This run uses the IHP SG13G2 PDK with a modified .lib file. The gates' delay, capacitance and power values were changed, so the results differ from those of the original IHP SG13G2. The other PDK files (.lef, .gds, wire RC) are unchanged.

## src/rtl/gray_pkg.sv

```systemverilog
// Shared Gray-code helpers and types for the gray_counter encode path
// and its matching receivers.
package gray_pkg;

   localparam int DEFAULT_WIDTH = 4;

   typedef enum logic {CNT_UP, CNT_DOWN} cnt_dir_e;

   function automatic logic [15:0] bin2gray(input logic [15:0] b);
      return b ^ (b >> 1);
   endfunction

   // Each binary bit is the XOR of every Gray bit at or above it, so walk down from the MSB.
   function automatic logic [15:0] gray2bin(input logic [15:0] g);
      logic [15:0] b;
      b[15] = g[15];
      for (int i = 14; i >= 0; i--) begin
         b[i] = b[i+1] ^ g[i];
      end
      return b;
   endfunction

endpackage

```

## src/rtl/bin_to_gray.sv

```systemverilog
// Combinational binary-to-Gray encoder; mirror of the Gray-to-binary converter.
module bin_to_gray #(
   parameter int WIDTH = 4
) (
   input  logic [WIDTH-1:0] bin,
   output logic [WIDTH-1:0] gray
);

   assign gray = bin ^ (bin >> 1);

endmodule

```

## src/rtl/gray_counter.sv

```systemverilog
// Binary counter with a registered, glitch-free Gray-code output for CDC FIFO pointers.
// Define GRAY_CNT_UPDOWN_EN to add the dir input and down-counting.
module gray_counter
   import gray_pkg::*;
#(
   parameter int               WIDTH   = DEFAULT_WIDTH,
   parameter logic [WIDTH-1:0] RST_VAL = '0
) (
   input  logic             clk,
   input  logic             rst_n,
   input  logic             en,
   input  logic             load,
   input  logic [WIDTH-1:0] load_val,
`ifdef GRAY_CNT_UPDOWN_EN
   input  logic             dir,
`endif
   output logic [WIDTH-1:0] bin_out,
   output logic [WIDTH-1:0] gray_out,
   output logic             wrap
);

   localparam logic [WIDTH-1:0] ALL_ONES = {WIDTH{1'b1}};
   localparam logic [WIDTH-1:0] RST_GRAY = RST_VAL ^ (RST_VAL >> 1);

   logic [WIDTH-1:0] next_bin;
   logic [WIDTH-1:0] next_gray;
   logic             next_wrap;

   // Wrap is judged from the value being left, so no carry flop is needed.
   always_comb begin
      next_bin  = bin_out;
      next_wrap = 1'b0;
      if (load) begin
         next_bin = load_val;
      end else if (en) begin
`ifdef GRAY_CNT_UPDOWN_EN
         if (cnt_dir_e'(dir) == CNT_DOWN) begin
            next_bin  = bin_out - WIDTH'(1);
            next_wrap = (bin_out == '0);
         end else begin
            next_bin  = bin_out + WIDTH'(1);
            next_wrap = (bin_out == ALL_ONES);
         end
`else
         next_bin  = bin_out + WIDTH'(1);
         next_wrap = (bin_out == ALL_ONES);
`endif
      end
   end

   // Encoding the next value keeps gray_out a plain flop output with no decode glitches.
   bin_to_gray #(
      .WIDTH (WIDTH)
   ) u_bin_to_gray (
      .bin  (next_bin),
      .gray (next_gray)
   );

   always_ff @(posedge clk) begin
      if (!rst_n) begin
         bin_out  <= RST_VAL;
         gray_out <= RST_GRAY;
         wrap     <= 1'b0;
      end else begin
         bin_out  <= next_bin;
         gray_out <= next_gray;
         wrap     <= next_wrap;
      end
   end

endmodule

```

## config.mk

```make
export PLATFORM = ihp-sg13g2
export DESIGN_NAME = gray_counter
export DESIGN_NICKNAME = d
export VERILOG_FILES = /design/src/rtl/gray_pkg.sv /design/src/rtl/bin_to_gray.sv /design/src/rtl/gray_counter.sv
export SDC_FILE = /design/constraint.sdc
export NUM_CORES = 1
export LEC_CHECK = 0
export BUFFER_PORTS_ARGS = -buffer_cell sg13g2_buf_2
export CAP_MARGIN = 25
export CORE_AREA = 30 30 93 96
export CTS_CLUSTER_SIZE = 8
export DETAILED_ROUTE_END_ITERATION = 12
export DIE_AREA = 0 0 123 126
export GPL_TIMING_DRIVEN = 0
export LIB_FILES = /design/modified/sg13g2_stdcell_typ_1p20V_25C.lib
export PLACE_DENSITY = 0.46
export SKIP_LAST_GASP = 1
export SYNTH_ARGS = -nofsm -noshare
export SYNTH_HDL_FRONTEND = slang
export SYNTH_SLANG_ARGS = --single-unit
```

## constraint.sdc

```tcl
create_clock -name clk -period 1.3 [get_ports clk]
set_input_delay 0.26 -clock clk [delete_from_list [all_inputs] [get_ports clk]]
set_output_delay 0.26 -clock clk [all_outputs]
set_load 0.02 [all_outputs]
```

## ihp-sg13g2_excerpts/config.mk

```make
# From ihp-sg13g2/config.mk (excerpt)
# The design's config.mk overrides what is set with ?=.
export DONT_USE_CELLS += \
sg13g2_lgcp_1 \
sg13g2_sighold \
sg13g2_slgcp_1 \
sg13g2_dfrbp_2
export IO_PLACER_V ?= Metal2
export IO_PLACER_H ?= Metal3
export CORE_MARGIN ?= 17.5
export PLACE_DENSITY ?= 0.65
export MIN_ROUTING_LAYER    ?= Metal2
export MAX_ROUTING_LAYER    ?= Metal5
```

## ihp-sg13g2_excerpts/tech.lef

```lef
# From ihp-sg13g2/lef/sg13g2_tech.lef (excerpt)
LAYER Metal1
  TYPE ROUTING ;
  DIRECTION HORIZONTAL ;
  PITCH 0.42 ;
  WIDTH 0.16 ;
END Metal1
LAYER Metal2
  TYPE ROUTING ;
  DIRECTION VERTICAL ;
  PITCH 0.48 ;
  WIDTH 0.20 ;
END Metal2
LAYER Metal3
  TYPE ROUTING ;
  DIRECTION HORIZONTAL ;
  PITCH 0.42 ;
  WIDTH 0.20 ;
END Metal3
LAYER Metal4
  TYPE ROUTING ;
  DIRECTION VERTICAL ;
  PITCH 0.48 ;
  WIDTH 0.20 ;
END Metal4
LAYER Metal5
  TYPE ROUTING ;
  DIRECTION HORIZONTAL ;
  PITCH 0.42 ;
  WIDTH 0.20 ;
END Metal5
# From ihp-sg13g2/lef/sg13g2_stdcell.lef (excerpt)
SITE CoreSite
  CLASS CORE ;
  SIZE 0.48 BY 3.78 ;
END CoreSite
```

## ihp-sg13g2_excerpts/setRC.tcl

```tcl
# From ihp-sg13g2/setRC.tcl (excerpt)
# Resistance in kohm and capacitance in pF, per um of wire. Final timing uses extracted values instead.
set_layer_rc -layer Metal2 -resistance 2.53519E-03 -capacitance 1.69121E-04
set_layer_rc -layer Metal3 -resistance 1.54329E-03 -capacitance 1.82832E-04
set_layer_rc -layer Metal4 -resistance 6.31424E-04 -capacitance 1.66454E-04
set_layer_rc -layer Metal5 -resistance 6.84051E-04 -capacitance 8.57431E-05
set_wire_rc -signal -resistance 2.07259E-03 -capacitance 1.73072E-04
set_wire_rc -clock -resistance 2.48603E-03 -capacitance 1.44812E-04
```

## ihp-sg13g2_excerpts/modified/cells.lib

```liberty
/* Modified .lib (not the original IHP SG13G2 values) */
/* An excerpt, not the whole library; the values are the modified ones that the flow read. Cells:
   for some kinds of gate, the type with the most instances after synthesis. It also covers part of
   the worst setup path after layout. Some of that path's arcs have their delay table, with only the
   index points near the path's slews and loads. Of an arc's conditions, only those that set its
   delay on the path are kept. Further tables are examples, with their first few index points only.
   Other cells, attributes and tables are omitted. */
/* /design/modified/sg13g2_stdcell_typ_1p20V_25C.lib (modified) */
library (sg13g2_stdcell_typ_1p20V_25C) {
  delay_model : table_lookup;
  capacitive_load_unit (1,pf);
  leakage_power_unit : "1pW";
  time_unit : "1ns";
  voltage_unit : "1V";
  nom_voltage : 1.2;
  power_lut_template (POWER_7x7ds1) {
    variable_1 : input_transition_time;
    variable_2 : total_output_net_capacitance;
  }
  lu_table_template (TIMING_DELAY_7x7ds1) {
    variable_1 : input_net_transition;
    variable_2 : total_output_net_capacitance;
  }
  power_lut_template (passive_POWER_7x1ds1) {
    variable_1 : input_transition_time;
  }
  cell (sg13g2_a21oi_1) {
    area : 9.072;
    cell_leakage_power : 186.598;
    pin (Y) {
      direction : "output";
      function : "!((A1*A2)+B1)";
      max_capacitance : 0.3;
      timing () {
        related_pin : "A1";
        timing_sense : negative_unate;
        timing_type : combinational;
        cell_rise (TIMING_DELAY_7x7ds1) {
          index_1 ("0.0186, 0.0966, 0.174, 0.3294");
          index_2 ("0.001, 0.0234");
          values ( \
            "0.082562, 0.314517", \
            "0.12786, 0.371645", \
            "0.152656, 0.419676", \
            "0.183464, 0.504379" \
          );
        }
      }
      internal_power () {
        related_pin : "B1";
        rise_power (POWER_7x7ds1) {
          index_1 ("0.0186, 0.0966, 0.174");
          index_2 ("0.001, 0.0234, 0.039");
          values ( \
            "0.00169768, 0.0020364, 0.00200516", \
            "0.00165268, 0.00184801, 0.00188437", \
            "0.00176926, 0.00179006, 0.0018351" \
          );
        }
      }
    }
    pin (A1) {
      direction : "input";
      capacitance : 0.0036167;
    }
    pin (A2) {
      direction : "input";
      capacitance : 0.00365939;
    }
    pin (B1) {
      direction : "input";
      capacitance : 0.00345395;
    }
  }
  cell (sg13g2_and3_1) {
    area : 12.7008;
    cell_leakage_power : 233.193;
    pin (X) {
      direction : "output";
      function : "(A*B*C)";
      max_capacitance : 0.3;
      timing () {
        related_pin : "A";
        timing_sense : positive_unate;
        timing_type : combinational;
        cell_rise (TIMING_DELAY_7x7ds1) {
          index_1 ("0.0186, 0.0966");
          index_2 ("0.001, 0.0234, 0.039");
          values ( \
            "0.122265, 0.225091, 0.284881", \
            "0.165512, 0.269032, 0.329214" \
          );
        }
      }
    }
    pin (A) {
      direction : "input";
      capacitance : 0.00258643;
    }
    pin (B) {
      direction : "input";
      capacitance : 0.0025647;
    }
    pin (C) {
      direction : "input";
      capacitance : 0.00257293;
    }
  }
  cell (sg13g2_buf_1) {
    area : 7.2576;
    cell_leakage_power : 154.444;
    pin (X) {
      direction : "output";
      function : "A";
      max_capacitance : 0.3;
      timing () {
        related_pin : "A";
        timing_sense : positive_unate;
        timing_type : combinational;
        cell_rise (TIMING_DELAY_7x7ds1) {
          index_1 ("0.0186, 0.0966, 0.174");
          index_2 ("0.001, 0.0234");
          values ( \
            "0.0710723, 0.1649", \
            "0.118653, 0.213396", \
            "0.148417, 0.244214" \
          );
        }
      }
    }
    pin (A) {
      direction : "input";
      capacitance : 0.0028066;
    }
  }
  cell (sg13g2_dfrbpq_1) {
    area : 48.9888;
    cell_leakage_power : 668.776;
    pin (Q) {
      direction : "output";
      function : "IQ";
      max_capacitance : 0.3;
    }
    pin (CLK) {
      direction : "input";
      capacitance : 0.00279738;
      internal_power () {
        rise_power (passive_POWER_7x1ds1) {
          index_1 ("0.0186, 0.0966");
          values ( \
            "0.0112677, 0.0108737" \
          );
        }
      }
    }
    pin (D) {
      direction : "input";
      capacitance : 0.00143382;
    }
    pin (RESET_B) {
      direction : "input";
      capacitance : 0.00513753;
    }
    ff (IQ,IQN) {
      clear : "RESET_B'";
      clocked_on : "CLK";
      next_state : "D";
    }
  }
  cell (sg13g2_dfrbpq_2) {
    area : 50.8032;
    pin (Q) {
      direction : "output";
      function : "IQ";
      max_capacitance : 0.6;
      timing () {
        related_pin : "CLK";
        timing_sense : non_unate;
        timing_type : rising_edge;
        cell_rise (TIMING_DELAY_7x7ds1) {
          index_1 ("0.0186, 0.0966, 0.174");
          index_2 ("0.001, 0.0468");
          values ( \
            "0.23782, 0.339728", \
            "0.29114, 0.393035", \
            "0.327615, 0.429488" \
          );
        }
      }
    }
    pin (CLK) {
      direction : "input";
      capacitance : 0.00280685;
    }
    pin (D) {
      direction : "input";
      capacitance : 0.00143751;
    }
    pin (RESET_B) {
      direction : "input";
      capacitance : 0.00518203;
    }
    ff (IQ,IQN) {
      clear : "RESET_B'";
      clocked_on : "CLK";
      next_state : "D";
    }
  }
  cell (sg13g2_inv_1) {
    area : 5.4432;
    cell_leakage_power : 73.7137;
    pin (Y) {
      direction : "output";
      function : "!(A)";
      max_capacitance : 0.3;
      timing () {
        related_pin : "A";
        timing_sense : negative_unate;
        timing_type : combinational;
        cell_rise (TIMING_DELAY_7x7ds1) {
          index_1 ("0.0186, 0.0966, 0.174");
          index_2 ("0.001, 0.0234");
          values ( \
            "0.0203591, 0.0840479", \
            "0.0394351, 0.126105", \
            "0.0489647, 0.15942" \
          );
        }
      }
    }
    pin (A) {
      direction : "input";
      capacitance : 0.00329757;
    }
  }
  cell (sg13g2_mux2_1) {
    area : 18.144;
    cell_leakage_power : 322.704;
    pin (X) {
      direction : "output";
      function : "(!S*A0)+(S*A1)";
      max_capacitance : 0.3;
      timing () {
        related_pin : "A0";
        timing_sense : positive_unate;
        timing_type : combinational;
        cell_rise (TIMING_DELAY_7x7ds1) {
          index_1 ("0.0186, 0.0966, 0.174");
          index_2 ("0.001, 0.0234, 0.039");
          values ( \
            "0.118977, 0.225328, 0.292176", \
            "0.172459, 0.279311, 0.346305", \
            "0.208853, 0.31705, 0.384259" \
          );
        }
      }
    }
    pin (A0) {
      direction : "input";
      capacitance : 0.00255811;
    }
    pin (A1) {
      direction : "input";
      capacitance : 0.00265384;
    }
    pin (S) {
      direction : "input";
      capacitance : 0.00464629;
    }
  }
  cell (sg13g2_nand3_1) {
    area : 9.072;
    cell_leakage_power : 135.136;
    pin (Y) {
      direction : "output";
      function : "!(A*B*C)";
      max_capacitance : 0.3;
    }
    pin (A) {
      direction : "input";
      capacitance : 0.00290857;
    }
    pin (B) {
      direction : "input";
      capacitance : 0.00303958;
    }
    pin (C) {
      direction : "input";
      capacitance : 0.00300896;
    }
  }
  cell (sg13g2_nand4_1) {
    area : 10.8864;
    pin (Y) {
      direction : "output";
      function : "!(A*B*C*D)";
      max_capacitance : 0.3;
      timing () {
        related_pin : "A";
        timing_sense : negative_unate;
        timing_type : combinational;
        cell_fall (TIMING_DELAY_7x7ds1) {
          index_1 ("0.0966, 0.174");
          index_2 ("0.001, 0.0234");
          values ( \
            "0.157406, 0.509357", \
            "0.192219, 0.572188" \
          );
        }
      }
    }
    pin (A) {
      direction : "input";
      capacitance : 0.00289974;
    }
    pin (B) {
      direction : "input";
      capacitance : 0.00304044;
    }
    pin (C) {
      direction : "input";
      capacitance : 0.00305936;
    }
    pin (D) {
      direction : "input";
      capacitance : 0.00302933;
    }
  }
  cell (sg13g2_nor2_1) {
    area : 7.2576;
    cell_leakage_power : 101.996;
    pin (Y) {
      direction : "output";
      function : "!(A+B)";
      max_capacitance : 0.3;
      timing () {
        related_pin : "A";
        timing_sense : negative_unate;
        timing_type : combinational;
        cell_rise (TIMING_DELAY_7x7ds1) {
          index_1 ("0.0186, 0.0966");
          index_2 ("0.001, 0.0234");
          values ( \
            "0.0557907, 0.22998", \
            "0.0872621, 0.271373" \
          );
        }
      }
    }
    pin (A) {
      direction : "input";
      capacitance : 0.00288865;
    }
    pin (B) {
      direction : "input";
      capacitance : 0.00277311;
    }
  }
  cell (sg13g2_o21ai_1) {
    area : 9.072;
    cell_leakage_power : 173.497;
    pin (Y) {
      direction : "output";
      function : "!((A1+A2)*B1)";
      max_capacitance : 0.3;
      timing () {
        related_pin : "A1";
        timing_sense : negative_unate;
        timing_type : combinational;
        cell_rise (TIMING_DELAY_7x7ds1) {
          index_1 ("0.0186, 0.0966, 0.174");
          index_2 ("0.001, 0.0234, 0.039");
          values ( \
            "0.112294, 0.375693, 0.556053", \
            "0.160185, 0.430134, 0.610969", \
            "0.191325, 0.476725, 0.658222" \
          );
        }
      }
    }
    pin (A1) {
      direction : "input";
      capacitance : 0.00340527;
    }
    pin (A2) {
      direction : "input";
      capacitance : 0.00337401;
    }
    pin (B1) {
      direction : "input";
      capacitance : 0.00324173;
    }
  }
  cell (sg13g2_or3_2) {
    area : 14.5152;
    cell_leakage_power : 265.801;
    pin (X) {
      direction : "output";
      function : "(A+B+C)";
      max_capacitance : 0.6;
      timing () {
        related_pin : "A";
        timing_sense : positive_unate;
        timing_type : combinational;
        cell_rise (TIMING_DELAY_7x7ds1) {
          index_1 ("0.0186, 0.0966");
          index_2 ("0.001, 0.0468");
          values ( \
            "0.0789368, 0.157014", \
            "0.12534, 0.204166" \
          );
        }
      }
    }
    pin (A) {
      direction : "input";
      capacitance : 0.00279255;
    }
    pin (B) {
      direction : "input";
      capacitance : 0.00272326;
    }
    pin (C) {
      direction : "input";
      capacitance : 0.00258845;
    }
  }
  cell (sg13g2_tiehi) {
    area : 7.2576;
    cell_leakage_power : 63.292;
    pin (L_HI) {
      direction : "output";
      function : "1";
    }
  }
  cell (sg13g2_xor2_1) {
    area : 14.5152;
    cell_leakage_power : 216.236;
    pin (X) {
      direction : "output";
      function : "(A^B)";
      max_capacitance : 0.3;
      timing () {
        related_pin : "A";
        timing_sense : positive_unate;
        timing_type : combinational;
        when : "!B";
        cell_fall (TIMING_DELAY_7x7ds1) {
          index_1 ("0.174, 0.3294, 0.6408, 1.263");
          index_2 ("0.001, 0.0234");
          values ( \
            "0.170029, 0.250379", \
            "0.204366, 0.289234", \
            "0.250461, 0.343992", \
            "0.30615, 0.414565" \
          );
        }
      }
      internal_power () {
        related_pin : "B";
        rise_power (POWER_7x7ds1) {
          index_1 ("0.0186, 0.0966");
          index_2 ("0.001, 0.0234");
          values ( \
            "0.00437871, 0.00412071", \
            "0.0039493, 0.00391509" \
          );
        }
      }
    }
    pin (A) {
      direction : "input";
      capacitance : 0.00557291;
    }
    pin (B) {
      direction : "input";
      capacitance : 0.00498154;
    }
  }
}
```

Results with the modified .lib:
# [Word-level counts from Yosys, hierarchy flattened]
# Index checks and enable logic that the tools add are counted.
# W data, S select, Z words.
[word_totals] register_bits=9 in_bits=8 output_inout_bits=9 wordCells=11
[op_classes] addsub=1 eq_ne=1 n_mux=2 n_bitwise=3 n_reduce_logical=1
[op_table] op="$mux W4" count=2
[op_table] op="$add A4 B1 Y4 const B" count=1
[op_table] op="$eq A4 B4 Y1 const B" count=1
[op_table] op="$xor A4 B3 Y4" count=1
[op_table] op="$reduce_or A3 Y1" count=1
[op_table] op="$not A1 Y1" count=2

# [Longest topological paths before layout]
[depth] word_depth=4 mapped_depth=3 mapped_depth_nobuf=3

# [Cells and area by module]
# Synthesis repeated with hierarchy kept, for this count alone.
[hier_totals] hier_cells=47 area_unflattened_um2=832.8
[by_module_without_submodules] module="gray_counter" instances=1 cells_each=43 area_per_inst_um2=782.0 seq_area_each_um2=440.9
[by_module_without_submodules] module="bin_to_gray" instances=1 cells_each=4 area_per_inst_um2=50.8 seq_area_each_um2=0.0

# [Worst setup path before layout]
# OpenSTA, ideal clock, no wires.
[synth_timing] path_type="register to register" startpoint="register bin_out[0]" endpoint="register bin_out[3]" setup_time_ns=0.197 arrival_ns=1.118 required_time_ns=1.103 setup_slack_ns=-0.015 stages_incl_launch_ff=4 n_path_buf=0 period_less_slack_ns=1.315 path_cell_list="dfrbpq_1 -> nand4_1 -> xor2_1 -> a21oi_1"
[synth_between] elab_chain_len=3
[synth_lines] element="from (decl)" line="gray_counter.sv:17" text="output logic [WIDTH-1:0] bin_out,"
[synth_lines] element="from (signal assigned)" line="gray_counter.sv:65" text="bin_out <= next_bin;"
[synth_lines] element="$add A4 B1 Y4" line="gray_counter.sv:45" text="next_bin = bin_out + WIDTH'(1);"
[synth_lines] element="$mux W4" line="gray_counter.sv:35" text="end else if (en) begin"
[synth_lines] element="$mux W4" line="gray_counter.sv:33" text="if (load) begin"
# No other way between the ends.
# A chain may end at the register's enable or synchronous reset.

# [Final worst setup path]
[layout_timing] startpoint="register bin_out[1]" endpoint="register bin_out[3]"
# The elaborated chain is that of the path after synthesis.

# [Use of the excerpt's cells after synthesis]
[synth_cells_by_type] cell="dfrbpq_1" count=8 area_um2=391.9
[synth_cells_by_type] cell="xor2_1" count=6 area_um2=87.1
[synth_cells_by_type] cell="a21oi_1" count=6 area_um2=54.4
[synth_cells_by_type] cell="o21ai_1" count=5 area_um2=45.4
[synth_cells_by_type] cell="nor2_1" count=4 area_um2=29.0
[synth_cells_by_type] cell="nand3_1" count=3 area_um2=27.2
[synth_cells_by_type] cell="nand4_1" count=2 area_um2=21.8
[synth_cells_by_type] cell="inv_1" count=2 area_um2=10.9
[synth_cells_by_type] cell="mux2_1" count=1 area_um2=18.1
[synth_cells_by_type] cell="or3_2" count=1 area_um2=14.5
[synth_cells_by_type] cell="and3_1" count=1 area_um2=12.7
[synth_cells_by_type] cell="buf_1" count=1 area_um2=7.3
[synth_cells_by_type] cell="tiehi" count=1 area_um2=7.3
[synth_cells_by_type] cell="other types (7)" count=9 area_um2=90.7
[synth_cells_by_type] cell="all cells" count=50 area_um2=818.3

# [Cell delays on the worst setup path of the routed design]
# Loads are pin plus wire capacitance. Wire resistance can move a delay away from a plain table lookup.
[layout_launch] path_type="register to register" launch_clock_arrival_ns=0.2383
[layout_arcs] cell="dfrbpq_2" arc="CLK -> Q" edge_in_out="rise -> rise" input_wire_delay_ns=0.0000 input_transition_ns=0.0690 fanout=7 load_cap_pF=0.0344 cell_delay_ns=0.3464
[layout_arcs] cell="nand4_1" arc="A -> Y" edge_in_out="rise -> fall" input_wire_delay_ns=0.0002 input_transition_ns=0.1140 fanout=2 load_cap_pF=0.0123 cell_delay_ns=0.3463
[layout_arcs] cell="xor2_1" arc="A -> X" edge_in_out="fall -> fall" input_wire_delay_ns=0.0001 input_transition_ns=0.3351 fanout=1 load_cap_pF=0.0052 cell_delay_ns=0.2212
[layout_arcs] cell="a21oi_1" arc="A1 -> Y" edge_in_out="fall -> rise" input_wire_delay_ns=0.0001 input_transition_ns=0.1094 fanout=1 load_cap_pF=0.0028 cell_delay_ns=0.1514
[layout_capture] arrival_ns=1.3041 required_time_ns=1.3488 setup_slack_ns=0.0446

Results with the modified .lib:
==> flow_metrics.py <==
metrics = {
    "finish": {
        "fin_area_um2": 1140,
        "syn2layout_area_growth_pct": 38.8,
        "nFillCells": 286,
        "final_core_utilization_pct": 28.3,
        "nets": 96,
        "drive_above_1_share_pct": 28.7,
        "diodes": 0,
    },
    "route": {
        "wl_per_cell_um": 21.8,
        "wl_metal2_um": 1160,
        "drc": 0,
        "vias": 433,
        "dr_wl_metal3_um": 731,
        "wirelength_um": 1900,
        "drt_iter0_drc": 13,
        "drt_first_pass_iters": 4,
        "detail-route-antenna-nets": 0,
        "metal4_length_um": 6,
        "drt-vias-per-instance": 4.98,
    },
    "placed_design": {
        "dpl-instance-area_um2": 1040,
        "hpwl_um": 1500,
        "place.gp.congestion": 0.491,
        "port_buffers": 16,
    },
    "setup_path": {
        "rr_worst_depth": 3,
        "crit_family": "flip-flops",
        "critPathRequiredTime_ns": 1.35,
        "reg2reg_to": "bin_out[3]",
        "critPathMaxFanout": 7,
        "ff2ff_setup_slack_ns": 0.04,
        "crit_type": "flop to flop",
        "critPathLaunchType": "flop",
        "r2r-start": "bin_out[1]",
        "crit_buf_inv": 0,
        "arrival_ns": 1.30,
        "end_kind": "flop",
        "slowest_stage": "dfrbpq_2",
        "crit_path_max_incr_delay_ns": 0.35,
        "path_cells": "nand4_1 > xor2_1 > a21oi_1",
    },
    "logic_synthesis": {
        "ys.flop_type": "dfrbpq_1",
        "synth_cell_type_count": 20,
        "synth_area_um2": 818,
        "synth_top_area_share_pct": 47.9,
        "synthCells": 50,
        "synth_most_common_cell": "dfrbpq_1",
        "synth.ff_latch_count": 8,
        "yosysSeqAreaShare_pct": 47.9,
        "synth_top_area_cell": "dfrbpq_1",
        "synth_warnings": 1,
        "syn_area_per_cell_um2": 16.4,
        "netlist_top_cells_count": "8 x dfrbpq_1, 6 x a21oi_1, 6 x xor2_1, 5 x o21ai_1, 4 x nor2_1",
        "synthTopCellsByArea": "dfrbpq_1 48%, xor2_1 11%, a21oi_1 6.7%",
    },
    "timing": {
        "rsz0062_at_grt": "true",
        "fanout_violations": 0,
        "fin_crit_ns": 1.26,
        "fmax_ghz": 0.797,
        "slew_viol_final": 0,
        "max_slew_margin_pct": 86.6,
        "worst_pin_slew_ns": 0.335,
        "clock_skew_ns": 0.00309,
        "hold_viol_final": 0,
        "finalCritPeriodShare_pct": 96.6,
        "setup_viol": 0,
    },
    "floorplanning": {
        "die_h_um": 126,
        "dieArea_um2": 15500,
        "rows": 17,
        "nWellTaps": 0,
        "die_w_um": 123,
        "start_util_pct": 20.4,
        "io_pins": 17,
        "design.core.area_um2": 4010,
    },
    "power": {
        "power.static_leakage_nw": 202,
        "power_density_nw_per_um2": 488,
        "p_int_uw": 438,
        "peakVddDrop_mv": 1.21,
        "power_frac_seq_pct": 66.4,
        "combPwrFrac_pct": 14.9,
        "clockPowerShare_pct": 18.6,
        "power_switching_uw": 116,
        "p_sw_share_pct": 20.9,
    },
    "flow_run": {
        "drv_cap": 0,
    },
    "cts": {
        "clk_pin_slew_worst_paths_ns": 0.07,
        "clk_path_buf_depth": 2,
        "clk_latency_ns": 0.24,
        "clock-sinks": 8,
        "htreeDepth": 1,
        "cts_made_buffers": 3,
        "cts_root_buf": "buf_2",
        "cts_tree": "built",
    },
    "grt": {
        "grt_max_degree": 9,
        "grt_pass1_wl_um": 2820,
        "grt_usage_pct": 1.73,
        "globalRouteOverflowTotal": 0,
        "grt_pass1_vias": 462,
        "antenna_found_initial": 0,
    },
    "run_status": {
        "outcome": "finished, final reports clean",
    },
    "worst_hold_path": {
        "worstHoldEndpoint": "bin_out[1]",
        "min_path_type": "input pin to flop",
        "min_from": "rst_n",
        "worst_hold_path.num_cells": 3,
    },
}
==> final cells by class <==
type                    count  area [um^2]  area share, %
plain buffers               1         7.26          0.639
clock buffers               4         34.5           3.04
inverters                   2         10.9          0.958
multi-input cells          38          408           35.9
flip-flops and latches      8          397           35.0
tie cells                   8         58.1           5.11
repair buffers             26          220           19.3
==> through the flow <==
| step | total power [mW] | std cells | hold WS [ns] | setup TNS, ns | worst slack, ns |
|---|---|---|---|---|---|
| after floorplan | 0.414 | 57 | 0.344 | 0 | 0.0129 |
| after global placement | 0.449 | 73 | 0.557 | -0.0749 | -0.0749 |
| after detailed placement | 0.452 | 76 | 0.567 | -0.874 | -0.256 |
| after CTS | 0.559 | 85 | 0.305 | 0 | 0.0101 |
| after global routing | 0.580 | 87 | 0.314 | -0.0470 | -0.0470 |
| final | 0.554 | 87 | 0.307 | 0 | 0.0446 |
==> state kept, by name, summed over array words and instances (netlist names) <==
signal    cells
wrap          1
bin_out       4
gray_out      3
==> timing repair <==
item                                    CTS  global route
resized for setup                         3             1
setup buffers                             5             2
hold buffers                              0             0
endpoints found under the setup margin    2             2
pin swaps                                 1             3
==> cell families after synthesis <==
| group | Yosys count | synth area share (%) |
|---|---|---|
| other | 1 | 0.887 |
| muxes | 1 | 2.22 |
| DFF | 8 | 47.9 |
| buffers and inverters | 3 | 2.22 |
| xor gates and xnor gates | 7 | 12.4 |
| and+or+nand+nor | 19 | 22.2 |
| AOI/OAI and AO/OA | 11 | 12.2 |
==> cell usage in the layout, fill, tap and decap left out <==
cell type / n
nand4_1: 2
nor3_2: 1
o21ai_1: 5
dfrbpq_2: 3
or3_2: 1
xnor2_1: 1
nor2_1: 4
and2_1: 1
buf_1: 11
and3_1: 1
mux2_1: 1
xor2_1: 6
buf_2: 20
tiehi: 8
or4_1: 1
nand3b_1: 1
nand2_1: 3
nand3_1: 3
a21oi_1: 6
inv_1: 2
nor2b_1: 1
dfrbpq_1: 5
==> worst reg2reg max path, stage by stage, from the launching register on <==
cell      delay (ns)
dfrbpq_2        0.35
nand4_1         0.35
xor2_1          0.22
a21oi_1         0.15
==> worst max path at each step <==
stage          depth (start not counted)          end  startpoint
5_1_grt                                3   bin_out[3]  bin_out[0]
3_5_place_dp                           6  gray_out[0]        load
4_1_cts                                3   bin_out[3]  bin_out[1]
6_report                               3   bin_out[3]  bin_out[1]
3_3_place_gp                           4   bin_out[3]          en
2_1_floorplan                          3   bin_out[3]  bin_out[1]
==> layer usage <==
layer,vias up,global-route usage (%),part of all wire [%]
Metal5,-,0,0
Metal3,2,2.61,38
Metal2,186,4.54,61
Metal1,245,-,-
Metal4,0,0,0.32
==> power by group through the flow <==
stage	logic (mW)	registers, mW	clock network, mW
floorplan	0.0316	0.382	0
global placement	0.0740	0.375	0
detailed placement	0.0764	0.375	0
CTS	0.0820	0.368	0.109
global route	0.0928	0.368	0.119
finish	0.0829	0.368	0.103
Power figures use the tool's default switching activity.
